### src/rtl/cpu_pkg.sv
// Shared CPU definitions: fetch FSM states, the reset PC (also used by the PC register),
// the NOP encoding and the {pc, instr} word carried through the fetch stage.
package cpu_pkg;

  typedef enum logic [1:0] {
    REQ,    // request issued on imem, waiting for accept
    WAIT,   // one request in flight
    HOLD,   // response parked in the skid buffer, ID stalled
    DRAIN   // in-flight response is stale (redirected) and will be dropped
  } fetch_state_t;

  localparam logic [31:0] RESET_PC  = 32'h0040_0000;
  localparam logic [31:0] INSTR_NOP = 32'h0000_0000;

  typedef struct packed {
    logic [31:0] pc;
    logic [31:0] instr;
  } fetch_word_t;

  // 32-bit wrapping increment: 0xFFFF_FFFC + 4 = 0.
  function automatic logic [31:0] pc_plus4(input logic [31:0] pc);
    return pc + 32'd4;
  endfunction

endpackage

### src/rtl/inst_fetch_unit_if.sv
// Instruction-memory request/response bundle.
//   imem_req/imem_addr    : fetch request (master -> slave)
//   imem_ready            : slave accepts when req && ready
//   imem_rvalid/imem_rdata: one-cycle response pulse per accepted request
interface inst_fetch_unit_if;

  logic        imem_req;
  logic [31:0] imem_addr;
  logic        imem_ready;
  logic        imem_rvalid;
  logic [31:0] imem_rdata;

  modport master (
    output imem_req,
    output imem_addr,
    input  imem_ready,
    input  imem_rvalid,
    input  imem_rdata
  );

  modport slave (
    input  imem_req,
    input  imem_addr,
    output imem_ready,
    output imem_rvalid,
    output imem_rdata
  );

endinterface

### src/rtl/fetch_skid_buffer.sv
// One-entry {pc, instr} buffer that catches a fetch response while ID is stalled.
//   clk_i, rst_ni : clock, async active-low reset
//   load_i        : capture word_i and mark full
//   unload_i      : mark empty (word_o is consumed in the same cycle)
//   clear_i       : discard contents; wins over load/unload
//   word_o,full_o : stored word and occupancy flag
module fetch_skid_buffer
  import cpu_pkg::*;
(
  input  logic        clk_i,
  input  logic        rst_ni,
  input  logic        load_i,
  input  logic        unload_i,
  input  logic        clear_i,
  input  fetch_word_t word_i,
  output fetch_word_t word_o,
  output logic        full_o
);

  logic        full_d, full_q;
  fetch_word_t word_d, word_q;

  always_comb begin
    full_d = full_q;
    word_d = word_q;
    if (clear_i) begin
      full_d = 1'b0;
    end else if (load_i) begin
      full_d = 1'b1;
      word_d = word_i;
    end else if (unload_i) begin
      full_d = 1'b0;
    end
  end

  always_ff @(posedge clk_i or negedge rst_ni) begin
    if (!rst_ni) begin
      full_q <= 1'b0;
      word_q <= '0;
    end else begin
      full_q <= full_d;
      word_q <= word_d;
    end
  end

  assign word_o = word_q;
  assign full_o = full_q;

endmodule

### src/rtl/inst_fetch_unit.sv
// Fetch stage: issues one imem request at a time from pc_value, advances the PC on accept,
// and delivers responses into the IF/ID register with a one-entry skid buffer for ID stalls.
// Redirects flush IF/ID and the skid buffer and drop any stale in-flight response.
//   clock, reset          : clock, async active-low reset
//   pc_value/pc_enable/pc_next : PC register read and write-back
//   redirect_valid/target : taken branch/jump from ID
//   id_stall              : ID cannot take a new IF/ID word
//   imem                  : instruction-memory master port
//   ifid_*                : IF/ID pipeline register outputs
module inst_fetch_unit
  import cpu_pkg::*;
#(
  parameter logic [31:0] NOP_INSTR = INSTR_NOP
) (
  input  logic                      clock,
  input  logic                      reset,
  input  logic [31:0]               pc_value,
  output logic                      pc_enable,
  output logic [31:0]               pc_next,
  input  logic                      redirect_valid,
  input  logic [31:0]               redirect_target,
  input  logic                      id_stall,
  inst_fetch_unit_if.master         imem,
  output logic                      ifid_valid,
  output logic [31:0]               ifid_pc,
  output logic [31:0]               ifid_pc_plus4,
  output logic [31:0]               ifid_instr
);

  fetch_state_t state_d, state_q;
  logic         out_valid_d, out_valid_q;
  fetch_word_t  out_word_d, out_word_q;
  logic [31:0]  inflight_pc_d, inflight_pc_q;

  logic         accept;
  logic         out_free;
  logic         skid_load, skid_unload, skid_clear, skid_full;
  fetch_word_t  skid_word, resp_word;

  assign imem.imem_req  = (state_q == REQ);
  assign imem.imem_addr = pc_value;
  assign accept         = (state_q == REQ) && imem.imem_ready;
  // The IF/ID slot can take a word when empty or when ID is consuming it this cycle.
  assign out_free       = !out_valid_q || !id_stall;
  assign resp_word      = '{pc: inflight_pc_q, instr: imem.imem_rdata};

  assign pc_enable = accept || redirect_valid;
  assign pc_next   = redirect_valid ? redirect_target : pc_plus4(pc_value);

  always_comb begin
    state_d       = state_q;
    out_valid_d   = out_valid_q;
    out_word_d    = out_word_q;
    inflight_pc_d = inflight_pc_q;
    skid_load     = 1'b0;
    skid_unload   = 1'b0;
    skid_clear    = 1'b0;

    // Word consumed by ID and nothing replaces it: slot becomes a bubble.
    if (out_free) begin
      out_valid_d = 1'b0;
    end

    unique case (state_q)
      REQ: begin
        if (accept) begin
          state_d       = WAIT;
          inflight_pc_d = pc_value;
        end
      end
      WAIT: begin
        if (imem.imem_rvalid) begin
          if (out_free) begin
            out_valid_d = 1'b1;
            out_word_d  = resp_word;
            state_d     = REQ;
          end else begin
            skid_load = 1'b1;
            state_d   = HOLD;
          end
        end
      end
      HOLD: begin
        if (!id_stall && skid_full) begin
          out_valid_d = 1'b1;
          out_word_d  = skid_word;
          skid_unload = 1'b1;
          state_d     = REQ;
        end
      end
      DRAIN: begin
        if (imem.imem_rvalid) begin
          state_d = REQ;
        end
      end
      default: state_d = REQ;
    endcase

    if (redirect_valid) begin
      out_valid_d = 1'b0;
      out_word_d  = out_word_q;
      skid_load   = 1'b0;
      skid_unload = 1'b0;
      skid_clear  = 1'b1;
      // A response still owed by memory must be swallowed before fetching the target.
      if ((((state_q == WAIT) || (state_q == DRAIN)) && !imem.imem_rvalid) || accept) begin
        state_d = DRAIN;
      end else begin
        state_d = REQ;
      end
    end
  end

  always_ff @(posedge clock or negedge reset) begin
    if (!reset) begin
      state_q       <= REQ;
      out_valid_q   <= 1'b0;
      out_word_q    <= '{pc: 32'h0, instr: NOP_INSTR};
      inflight_pc_q <= RESET_PC;
    end else begin
      state_q       <= state_d;
      out_valid_q   <= out_valid_d;
      out_word_q    <= out_word_d;
      inflight_pc_q <= inflight_pc_d;
    end
  end

  fetch_skid_buffer u_skid (
    .clk_i    (clock),
    .rst_ni   (reset),
    .load_i   (skid_load),
    .unload_i (skid_unload),
    .clear_i  (skid_clear),
    .word_i   (resp_word),
    .word_o   (skid_word),
    .full_o   (skid_full)
  );

  assign ifid_valid    = out_valid_q;
  assign ifid_pc       = out_word_q.pc;
  assign ifid_pc_plus4 = pc_plus4(out_word_q.pc);
  assign ifid_instr    = out_valid_q ? out_word_q.instr : NOP_INSTR;

endmodule

### src/flat_wrapper.sv
// flat-port wrapper written by rule: the top's interface ports become plain ports
module inst_fetch_unit_flat import cpu_pkg::*;
#(
  parameter logic [31:0] NOP_INSTR = INSTR_NOP
)
  (clock, reset, pc_value, pc_enable, pc_next, redirect_valid, redirect_target, id_stall, ifid_valid, ifid_pc, ifid_pc_plus4, ifid_instr, imem_imem_req, imem_imem_addr, imem_imem_ready, imem_imem_rvalid, imem_imem_rdata);
  inst_fetch_unit_if imem_i ();
  input  logic clock;
  input  logic reset;
  input  logic [31:0] pc_value;
  output logic pc_enable;
  output logic [31:0] pc_next;
  input  logic redirect_valid;
  input  logic [31:0] redirect_target;
  input  logic id_stall;
  output logic ifid_valid;
  output logic [31:0] ifid_pc;
  output logic [31:0] ifid_pc_plus4;
  output logic [31:0] ifid_instr;
  output wire logic [$bits(imem_i.imem_req)-1:0] imem_imem_req;
  output wire logic [$bits(imem_i.imem_addr)-1:0] imem_imem_addr;
  input wire logic [$bits(imem_i.imem_ready)-1:0] imem_imem_ready;
  input wire logic [$bits(imem_i.imem_rvalid)-1:0] imem_imem_rvalid;
  input wire logic [$bits(imem_i.imem_rdata)-1:0] imem_imem_rdata;
  assign imem_imem_req = imem_i.imem_req;
  assign imem_imem_addr = imem_i.imem_addr;
  assign imem_i.imem_ready = imem_imem_ready;
  assign imem_i.imem_rvalid = imem_imem_rvalid;
  assign imem_i.imem_rdata = imem_imem_rdata;
  inst_fetch_unit #(.NOP_INSTR(NOP_INSTR)) u_core (.clock(clock), .reset(reset), .pc_value(pc_value), .pc_enable(pc_enable), .pc_next(pc_next), .redirect_valid(redirect_valid), .redirect_target(redirect_target), .id_stall(id_stall), .imem(imem_i), .ifid_valid(ifid_valid), .ifid_pc(ifid_pc), .ifid_pc_plus4(ifid_pc_plus4), .ifid_instr(ifid_instr));
endmodule
### config.mk
export PLATFORM = asap7
export DESIGN_NAME = inst_fetch_unit_flat
export DESIGN_NICKNAME = d
export VERILOG_FILES = /design/src/rtl/cpu_pkg.sv /design/src/rtl/inst_fetch_unit_if.sv /design/src/rtl/fetch_skid_buffer.sv /design/src/rtl/inst_fetch_unit.sv /design/src/flat_wrapper.sv
export SDC_FILE = /design/constraint.sdc
export NUM_CORES = 1
export LEC_CHECK = 0
export ABC_AREA = 1
export BUFFER_PORTS_ARGS = -buffer_cell BUFx4_ASAP7_75t_R
export CORE_UTILIZATION = 56
export CORNER = TC
export CTS_CLUSTER_DIAMETER = 40
export CTS_CLUSTER_SIZE = 24
export DETAILED_ROUTE_END_ITERATION = 10
export PLACE_DENSITY = 0.83
export SETUP_SLACK_MARGIN = 20.0
export SYNTH_ARGS = -nofsm -noshare
export SYNTH_HDL_FRONTEND = slang
export SYNTH_HIERARCHICAL = 1
export SYNTH_MINIMUM_KEEP_SIZE = 0
export SYNTH_SLANG_ARGS = --single-unit
### constraint.sdc
# times in ps, capacitances in fF
create_clock -name clock -period 400 [get_ports clock]
set_input_delay 80 -clock clock [delete_from_list [all_inputs] [get_ports clock]]
set_output_delay 80 -clock clock [all_outputs]
set_load 1 [all_outputs]
==> impl_metrics.tcl, run 1 <==
set metrics [dict create \
    grt_pass1_wl_mm 5.88 \
    drt-initial-drc-count 242 \
    seq_area_um2 62.2 \
    core-area_um2 312 \
    fin_crit_sh_pct 104 \
    rows 65 \
    min_path_type "in2async" \
    finalSetupViolCount 16 \
    synth_flop_cell "DFFASRHQNx1" \
    tightestPinTransition_ps 173 \
    n_antenna_cell 0 \
    skew_ps 6.23 \
    required_ps 320 \
    dr_total_vias 12500 \
    die_x_um 19.8 \
    initial_core_util_pct 57.2 \
    synth_most_common_cell "NOR2x1" \
    netlist_area_um2 178 \
    dr.pass1.iters 4 \
    yosysTopAreaCell "DFFASRHQNx1" \
    drtAntennaViolNets 0 \
    ys_seq_area_share_pct 34.9 \
    slowest_stage "DFFASRHQNx1" \
    path_cells "NOR2x1, NAND2x1, NOR2x2, NAND2x2, NOR2x2, AND2x4, XOR2x2, BUFx6f" \
    layout_setup_ws_ps -14.2 \
    cp-end-kind "primary output" \
    synth.distinct_cells 32 \
    slew_violations 0 \
    fillers 1639 \
    clock_sinks 164 \
    syn_inst 1377 \
    dp.cells 1821 \
    h-tree-depth 4 \
    holdBufCountCts 0 \
    top_level_ports 265 \
    drc_errors 0 \
    yosys-top-cells-count "NOR2x1, INVx1, DFFASRHQNx1" \
    crit_fanout 4 \
    worst_hold_slack_ps 14.0 \
    cap_violations 0 \
    viasPerCell 6.66 \
    p_leak_nw 169 \
    cts_buffers 17 \
    power_density_mw_per_mm2 10500 \
    cts_tree "done" \
    drive_gt1_share_pct 30.4 \
    wl_per_cell_um 1.98 \
    grtUsageTotal_pct 11.5 \
    hold_viol_final 0 \
    netlist.area_leader.share_pct 34.9 \
    wl_mm 3.72 \
    worst-path-buf-inv 1 \
    nNetsFinal 1840 \
    cp_top_family "simple AND/OR/NAND/NOR gates" \
    violations "setup timing" \
    finalPower_mw 2.27 \
    synth_area_leaders "DFFASRHQNx1, OAI21x1, NOR2x1, NAND2x1, NAND3x1" \
    relSlewSlack_pct 45.9 \
    cpPeakStageDelay_ps 65 \
    grt_pass1_vias 11700 \
    cts_root_buf "BUFx4" \
    ys_warn_count 34 \
    clock_latency_ps 86 \
    rsz0062_at_grt "true" \
    gr-total-overflow 0 \
    cp_data_arrival_time_ps 334 \
    path_common_cell "NOR2x2" \
    die_area_um2 394 \
    place_congestion 0.561 \
    status "finished, violations left" \
    crit_type "reg2out" \
    cts.path.max_buffers 2 \
    syn_avg_cell_area_um2 0.129 \
    portBuffers 264 \
    startpoint_type "register" \
    syn_to_final_growth_pct 21.4 \
    vdd_drop_max_mv 3.61 \
    clkTransAtPathRegs_ps 17 \
    grt_max_degree 70 \
    fmax_ghz 2.41 \
    min_period_ps 414 \
    hpwl_mm 2.80 \
    die_h_um 19.8 \
    synth-async-reset-ratio_pct 100 \
    ys_ff_latch 164 \
    multi_input_area_um2 95.5 \
    fin_cells 1881 \
]
## worst register-to-register path, delay by kind of cell, from the launching register on
kind / cells / stage delay [ps]
buffers and inverters: 2 / 70
flip-flops: 1 / 76
AND/OR/NAND/NOR: 4 / 173
## per-layer routing
layer / GRT usage, % / wire length [um] / up-vias
M6: 0 / 0 / 0
M4: 4.05 / 395 / 136
M1: - / - / 4793
M7: 0 / 0 / -
M2: 26.8 / 1400 / 6817
M5: 2.69 / 125 / 0
M3: 22.7 / 1790 / 778
## cells by family after synthesis
| family | share of synthesized area, % |
|---|---|
| simple gates | 33.0 |
| buf+inv | 12.0 |
| compound gates | 17.2 |
| flops | 34.9 |
| xor+xnor | 2.79 |
| other cells | 0.0491 |
## cells in the final DEF, fill, tap and decap left out, types with 21 or more instances in the layout
cell	synthesis	layout
BUFx4	0	238
AND2x2	59	55
NAND3x1	76	76
DFFASRHQNx1	164	164
INVx1	169	167
NAND2x1	161	157
AOI21x1	21	21
AO21x1	118	118
NAND2x2	54	58
NOR2x1	181	175
BUFx3	9	41
TIEHIx1	2	164
XOR2x2	28	28
OAI21x1	144	144
BUFx6f	15	41
## final timing paths
path / from / endpoint / slack, ps / cells after the start
setup / recovery: u_core/ifid_pc[7] / ifid_pc_plus4[29] / -14 / 8
hold / removal: reset / u_core/out_word_q[8] / 14 / 1
setup reg to reg: u_core/state_q[0] / u_core/u_skid/word_o[46] / 61 / 6
hold reg to reg: u_core/out_word_q[30] / u_core/out_word_q[30] / 57 / 1
max in group asynchronous: reset / u_core/u_skid/word_o[25] / 263 / 2
min in group clock: pc_value[0] / u_core/inflight_pc_q[0] / 24 / 2
## report_power, final
group	total, mW	internal (mW)	switching (mW)
clock	0.417	0.217	0.200
combinational	1.05	0.539	0.508
sequential	0.806	0.630	0.176
## layout make-up
type / instances / area share, %
Clock buffer: 20 / 1.80
Clock inverter: 12 / 0.553
Inverter: 175 / 3.63
Multi-Input combinational cell: 890 / 44.1
Sequential cell: 164 / 28.7
Tap cell: 130 / 1.75
Tie cell: 164 / 3.32
Timing Repair Buffer: 326 / 16.1
## repair_timing
| action | CTS | global route |
|---|---|---|
| gates resized for setup | 60 | 12 |
| pin swaps | 36 | 26 |
| cloned | 1 | 0 |
| endpoints found under the setup margin | 29 | 31 |
| setup buffers | 25 | 2 |
## through the flow
step           setup TNS (ps)  setup slack, ps  utilization, %  area (um^2)
3_5_place_dp                0             8.19            66.2          206
5_1_grt                  -412            -30.0            69.4          216
3_3_place_gp                0             10.3            66.2          206
6_report                 -109            -14.2            69.4          216
4_1_cts                  -182            -18.5            69.2          216
2_1_floorplan               0             65.1               -          185
## flip-flops by register name, summed over array words and instances, names as in the netlist
signal,flops
u_core/out_word_q,32
u_core/u_skid/full_o,1
u_core/ifid_pc,32
u_core/state_q,2
u_core/ifid_valid,1
u_core/u_skid/word_o,64
u_core/inflight_pc_q,32
(Power assumes the default switching activity.)
==> inputs of run 2 (changes only) <==
Settings changed: BUFFER_PORTS_ARGS -buffer_cell BUFx4_ASAP7_75t_R to default, DONT_BUFFER_PORTS from default to 1, GPL_ROUTABILITY_DRIVEN from default to 0, PLACE_DENSITY 0.83 to 0.76.
==> run 2 against run 1 <==
Effect of this change: the run still ends with setup timing unresolved; combinational power fell by 31%; sequential share of layout area rose by 4.2 points; routed wire length fell by 6.8%; global-route usage fell by 0.92 points; clock power fell by 9.8%; clock skew fell by 0.48 ps; count of clock-buffer cells in the layout rose by 1; critical endpoint is now ifid_pc_plus4[23]; largest power group is now registers.
==> impl_metrics.tcl, run 2 (synthesized netlist as in run 1, its figures left out) <==
set metrics [dict create \
    status "finished, violations left" \
    violations "setup timing" \
    clock_sinks 164 \
    startpoint_type "register" \
    tightestPinTransition_ps 172 \
    relSlewSlack_pct 46.2 \
    fillers 1694 \
    wl_per_cell_um 2.11 \
    core-area_um2 312 \
    min_period_ps 424 \
    cts_root_buf "BUFx4" \
    hpwl_mm 2.39 \
    syn_to_final_growth_pct 5.99 \
    slowest_stage "DFFASRHQNx1" \
    die_x_um 19.8 \
    largest_register_ffs 64 \
    fmax_ghz 2.36 \
    seqPwrFrac_pct 42.7 \
    dr_total_vias 11600 \
    layout_common_cells "NOR2x1, INVx1, DFFASRHQNx1, TIEHIx1, NAND2x1" \
    multi_input_area_um2 94.8 \
    grt_max_degree 165 \
    pwr-share-clk_pct 19.5 \
    cp-end-kind "primary output" \
    p_leak_nw 128 \
    layout_setup_ws_ps -24.5 \
    initial_core_util_pct 57.2 \
    cpPeakStageDelay_ps 84 \
    portBuffers 0 \
    die_h_um 19.8 \
    dr_wl_m3_mm 1.54 \
    h-tree-depth 4 \
    required_ps 320 \
    grt_pass1_wl_mm 5.38 \
    drtAntennaViolNets 0 \
    m4_wirelength_um 389 \
    grtUsageTotal_pct 10.6 \
    drc_errors 0 \
    skew_ps 5.76 \
    cap_violations 0 \
    crit_fanout 5 \
    switching_share_pct 41.0 \
    rows 65 \
    drive_gt1_share_pct 19.0 \
    switchingPower_mw 0.790 \
    finalPower_mw 1.93 \
    p_int_mw 1.14 \
    min_path_type "in2reg" \
    gr-total-overflow 0 \
    slew_violations 0 \
    cp_data_arrival_time_ps 344 \
    drt-initial-drc-count 306 \
    cts_buffers 17 \
    fin_setup_tns_ps -292 \
    n_antenna_cell 0 \
    path_cells "NOR2x1, NAND2x1, NOR2x2, NAND2x2, NOR2x2, AND2x4, XOR2x2" \
    clkTransAtPathRegs_ps 16 \
    cts.path.max_buffers 2 \
    finalSetupViolCount 19 \
    crit_type "reg2out" \
    wirelength_m2_mm 1.39 \
    path_common_cell "NOR2x2" \
    seq_area_um2 62.2 \
    cts_tree "done" \
    wl_mm 3.47 \
    layout_commonest_cell "NOR2x1" \
    die_area_um2 394 \
    vdd_drop_max_mv 3.61 \
    clock_latency_ps 86 \
    rsz0062_at_grt "true" \
    nNetsFinal 1607 \
    comb_power_share_pct 37.7 \
    power_density_mw_per_mm2 10200 \
    fin_util_pct 60.6 \
    grt_pass1_vias 10500 \
    viasPerCell 7.02 \
    dr.pass1.iters 4 \
    top_level_ports 265 \
    fin_crit_sh_pct 106 \
    hold_viol_final 0 \
]
## run 2: cell types whose count changed in the layout (fill, tap and decap cells not counted), sizes merged
cell,previous run,this run
INV,187,184
BUF,346,115
NOR2,186,185
## run 2: final timing paths
check | startpoint | end | slack [ps] | cells past startpoint
worst min register to register | u_core/ifid_pc[1] | u_core/ifid_pc[1] | 57 | 1
min in group asynchronous | reset | u_core/out_word_q[8] | 23 | 3
worst max-delay path | u_core/ifid_pc[5] | ifid_pc_plus4[23] | -24 | 7
worst min-delay path | imem_imem_rdata[18] | u_core/u_skid/word_o[18] | 6 | 2
max in group asynchronous | reset | u_core/u_skid/word_o[52] | 250 | 4
worst max register to register | u_core/state_q[0] | u_core/u_skid/word_o[10] | 72 | 7
## run 2: layout make-up
cell class                      instances  area share (%)
Sequential cell                       164            32.9
Timing Repair Buffer                   94            4.66
Tie cell                              164            3.80
Tap cell                              130            2.01
Clock inverter                          9           0.378
Inverter                              175            4.15
Multi-Input combinational cell        889            50.2
Clock buffer                           21            1.94
## run 2: power by group through the flow
stage | Clock, mW | Sequential (mW) | Combinational (mW)
2_1_floorplan | 0 | 0.788 | 0.741
3_3_place_gp | 0 | 0.830 | 0.690
3_5_place_dp | 0 | 0.831 | 0.700
4_1_cts | 0.382 | 0.822 | 0.719
5_1_grt | 0.396 | 0.837 | 0.769
6_report | 0.376 | 0.823 | 0.726
## run 2: per-layer routing
layer / global-route usage (%) / part of all wire [%] / vias up
M7: 0 / 0 / -
M6: 0 / 0 / 0
M5: 3.31 / 4.2 / 0
M4: 4.38 / 11 / 146
M3: 18.9 / 44 / 741
M2: 25.7 / 40 / 6339
M1: - / - / 4324
## run 2: worst max-delay path, delay by kind of cell (launching register included)
kind,cells,cell delay (ps)
AND/OR/NAND/NOR,6,138
flip-flops,1,84
XOR/XNOR,1,33
## run 2: timing repair
item | 4_1_cts | 5_1_grt
hold buffers | 33 | 30
setup buffers | 9 | 2
pin swaps | 11 | 7
setup endpoints to repair | 24 | 26
endpoints found under the hold margin | 196 | 31
## run 2: through the flow
| stage | area [um^2] | worst slack [ps] | hold WS, ps | instances |
|---|---|---|---|---|
| CTS | 186 | -28.3 | 0.0877 | 1612 |
| floorplan | 185 | 65.1 | 53.3 | 1539 |
| global route | 189 | -40.9 | 0.179 | 1646 |
| global placement | 178 | 51.8 | 57.1 | 1540 |
| detailed placement | 178 | 43.7 | 57.4 | 1540 |
| finish | 189 | -24.5 | 6.03 | 1646 |
==> inputs of run 3 (changes only) <==
Settings changed: CELL_PAD_IN_SITES_DETAIL_PLACEMENT from default to 1, CELL_PAD_IN_SITES_GLOBAL_PLACEMENT from default to 2, CORE_UTILIZATION 56 to 41, PLACE_DENSITY 0.76 to 0.84, SKIP_LAST_GASP from default to 1.
==> run 3 against run 2 <==
Effect of this change: the run still ends with setup timing unresolved; maximum frequency up 4.4%; power up 4.2%; sequential cell count unchanged; design area up 1.8%; via count down 0.54%; critical path depth up 1; register-to-register slack worse by 14 ps; largest cell class unchanged.
==> impl_metrics.tcl, run 3 (synthesized netlist as in run 1, its figures left out) <==
set metrics [dict create \
    fin_cells 1693 \
    wirelength_m2_mm 1.74 \
    wl_per_cell_um 2.38 \
    initial_core_util_pct 41.8 \
    hpwl_mm 2.83 \
    clock_latency_ps 87 \
    grtUsageTotal_pct 9.34 \
    ff2ff_path_depth 6 \
    dr_total_vias 11500 \
    crit_end "ifid_pc_plus4[30]" \
    portBuffers 0 \
    cap_violations 0 \
    wl_mm 4.03 \
    reg2reg_slack_ps 58 \
    dr_wl_m3_mm 1.83 \
    path_common_cell "NAND2x1" \
    layout_commonest_cell "NOR2x1" \
    tightestPinTransition_ps 272 \
    vdd_drop_max_mv 3.46 \
    r2r-start "u_core/state_q[0]" \
    cts_tree "done" \
    slew_violations 0 \
    rr_endpoint "u_core/u_skid/word_o[49]" \
    finalSetupViolCount 5 \
    min_period_ps 406 \
    crit_start "u_core/ifid_pc[6]" \
    fin_util_pct 45.1 \
    min_path_type "in2reg" \
    relSlewSlack_pct 14.9 \
    power_density_mw_per_mm2 10400 \
    crit_fanout 5 \
    rows 76 \
    cts_buffers 17 \
    core-area_um2 427 \
    die_h_um 22.9 \
    dp.cells 1566 \
    cts.path.max_buffers 2 \
    slowest_stage "DFFASRHQNx1" \
    drive_gt1_share_pct 20.4 \
    cp_data_arrival_time_ps 326 \
    syn_to_final_growth_pct 7.89 \
    clkTransAtPathRegs_ps 16 \
    layout_setup_ws_ps -6.42 \
    worst_hold_slack_ps 9.42 \
    fin_crit_sh_pct 102 \
    grt_pass1_vias 11100 \
    grt_max_degree 165 \
    path_cells "NOR2x1, NAND2x1, NOR2x2, NAND2x1, INVx1, NAND2x1, NOR2x1, XOR2x2" \
    violations "setup timing" \
    drtAntennaViolNets 0 \
    dr.pass1.iters 3 \
    status "finished, violations left" \
    fmax_ghz 2.46 \
    finalPower_mw 2.01 \
    top_level_ports 265 \
    crit_type "reg2out" \
    skew_ps 5.58 \
    fillers 2758 \
    m4_wirelength_um 347 \
    drc_errors 0 \
    post-place-ws_ps 49.5 \
    gr-total-overflow 0 \
    cp-end-kind "primary output" \
    startpoint_type "register" \
    grt_pass1_wl_mm 6.20 \
    layout_common_cells "NOR2x1, INVx1, DFFASRHQNx1, TIEHIx1, NAND2x1" \
    die_x_um 22.9 \
    cpPeakStageDelay_ps 62 \
    required_ps 320 \
    n_antenna_cell 0 \
    die_area_um2 522 \
    h-tree-depth 4 \
    drt-initial-drc-count 220 \
    p_leak_nw 132 \
    nNetsFinal 1633 \
    viasPerCell 6.79 \
    hold_viol_final 0 \
    clock_sinks 164 \
    cts_root_buf "BUFx4" \
    largest_register_ffs 64 \
    rsz0062_at_grt "true" \
]
[run 3: cell types whose count changed in the layout (fill, tap and decap cells not counted), sizes merged]
cell and change:
BUF +31, INV -6
[run 3: worst max-delay path: cells and delay by family (launching register included)]
| family | cells | cell delay (ps) |
|---|---|---|
| buffers and inverters | 1 | 13 |
| DFF | 1 | 62 |
| and+or+nand+nor | 6 | 128 |
| xor gates and xnor gates | 1 | 35 |
[run 3: worst min path at each step]
stage | startpoint | to | slack (ps) | cells after the start
after global placement | u_core/ifid_pc[0] | u_core/ifid_pc[0] | 57 | 1
after floorplan | reset | u_core/inflight_pc_q[22] | 53 | 0
after global routing | imem_imem_rvalid | u_core/state_q[0] | 2 | 2
final | imem_imem_rvalid | u_core/state_q[0] | 9 | 2
after detailed placement | u_core/ifid_pc[1] | u_core/ifid_pc[1] | 57 | 1
after CTS | redirect_valid | u_core/u_skid/full_o | 0.7 | 1
[run 3: cell type report]
class | count | area (um^2) | share of cell area, %
multi-input cells | 889 | 94.9 | 49.3
flip-flops and latches | 164 | 62.2 | 32.3
repair buffers | 120 | 11.1 | 5.75
inverters | 175 | 7.86 | 4.09
tie cells | 164 | 7.17 | 3.73
clock buffers | 26 | 4.52 | 2.35
well taps | 152 | 4.43 | 2.30
clock inverters | 3 | 0.219 | 0.114
[run 3: timing repair]
item	in CTS	in global routing
endpoints found under the setup margin	23	22
hold buffers	66	3
hold endpoints to repair	229	18
setup buffers	19	8
pin swaps	6	8
[run 3: power by group]
group          internal [mW]  switching, mW
registers              0.631          0.172
clock network          0.229          0.176
logic                  0.343          0.456
total                   1.20          0.804
[run 3: layer usage]
metal / global-route usage, % / share of wire [%] / up-vias
M5: 2.57 / 3.0 / 0
M6: 0 / 0 / 0
M7: 0 / 0 / -
M4: 3.64 / 8.6 / 132
M3: 17.3 / 45 / 522
M1: - / - / 4375
M2: 22.5 / 43 / 6459
[run 3: metrics by stage]
| stage | setup TNS (ps) | instance area [um^2] |
|---|---|---|
| 3_3_place_gp | 0 | 179 |
| 2_1_floorplan | 0 | 185 |
| 5_1_grt | -278 | 192 |
| 6_report | -19.3 | 192 |
| 4_1_cts | -96.7 | 190 |
| 3_5_place_dp | 0 | 179 |
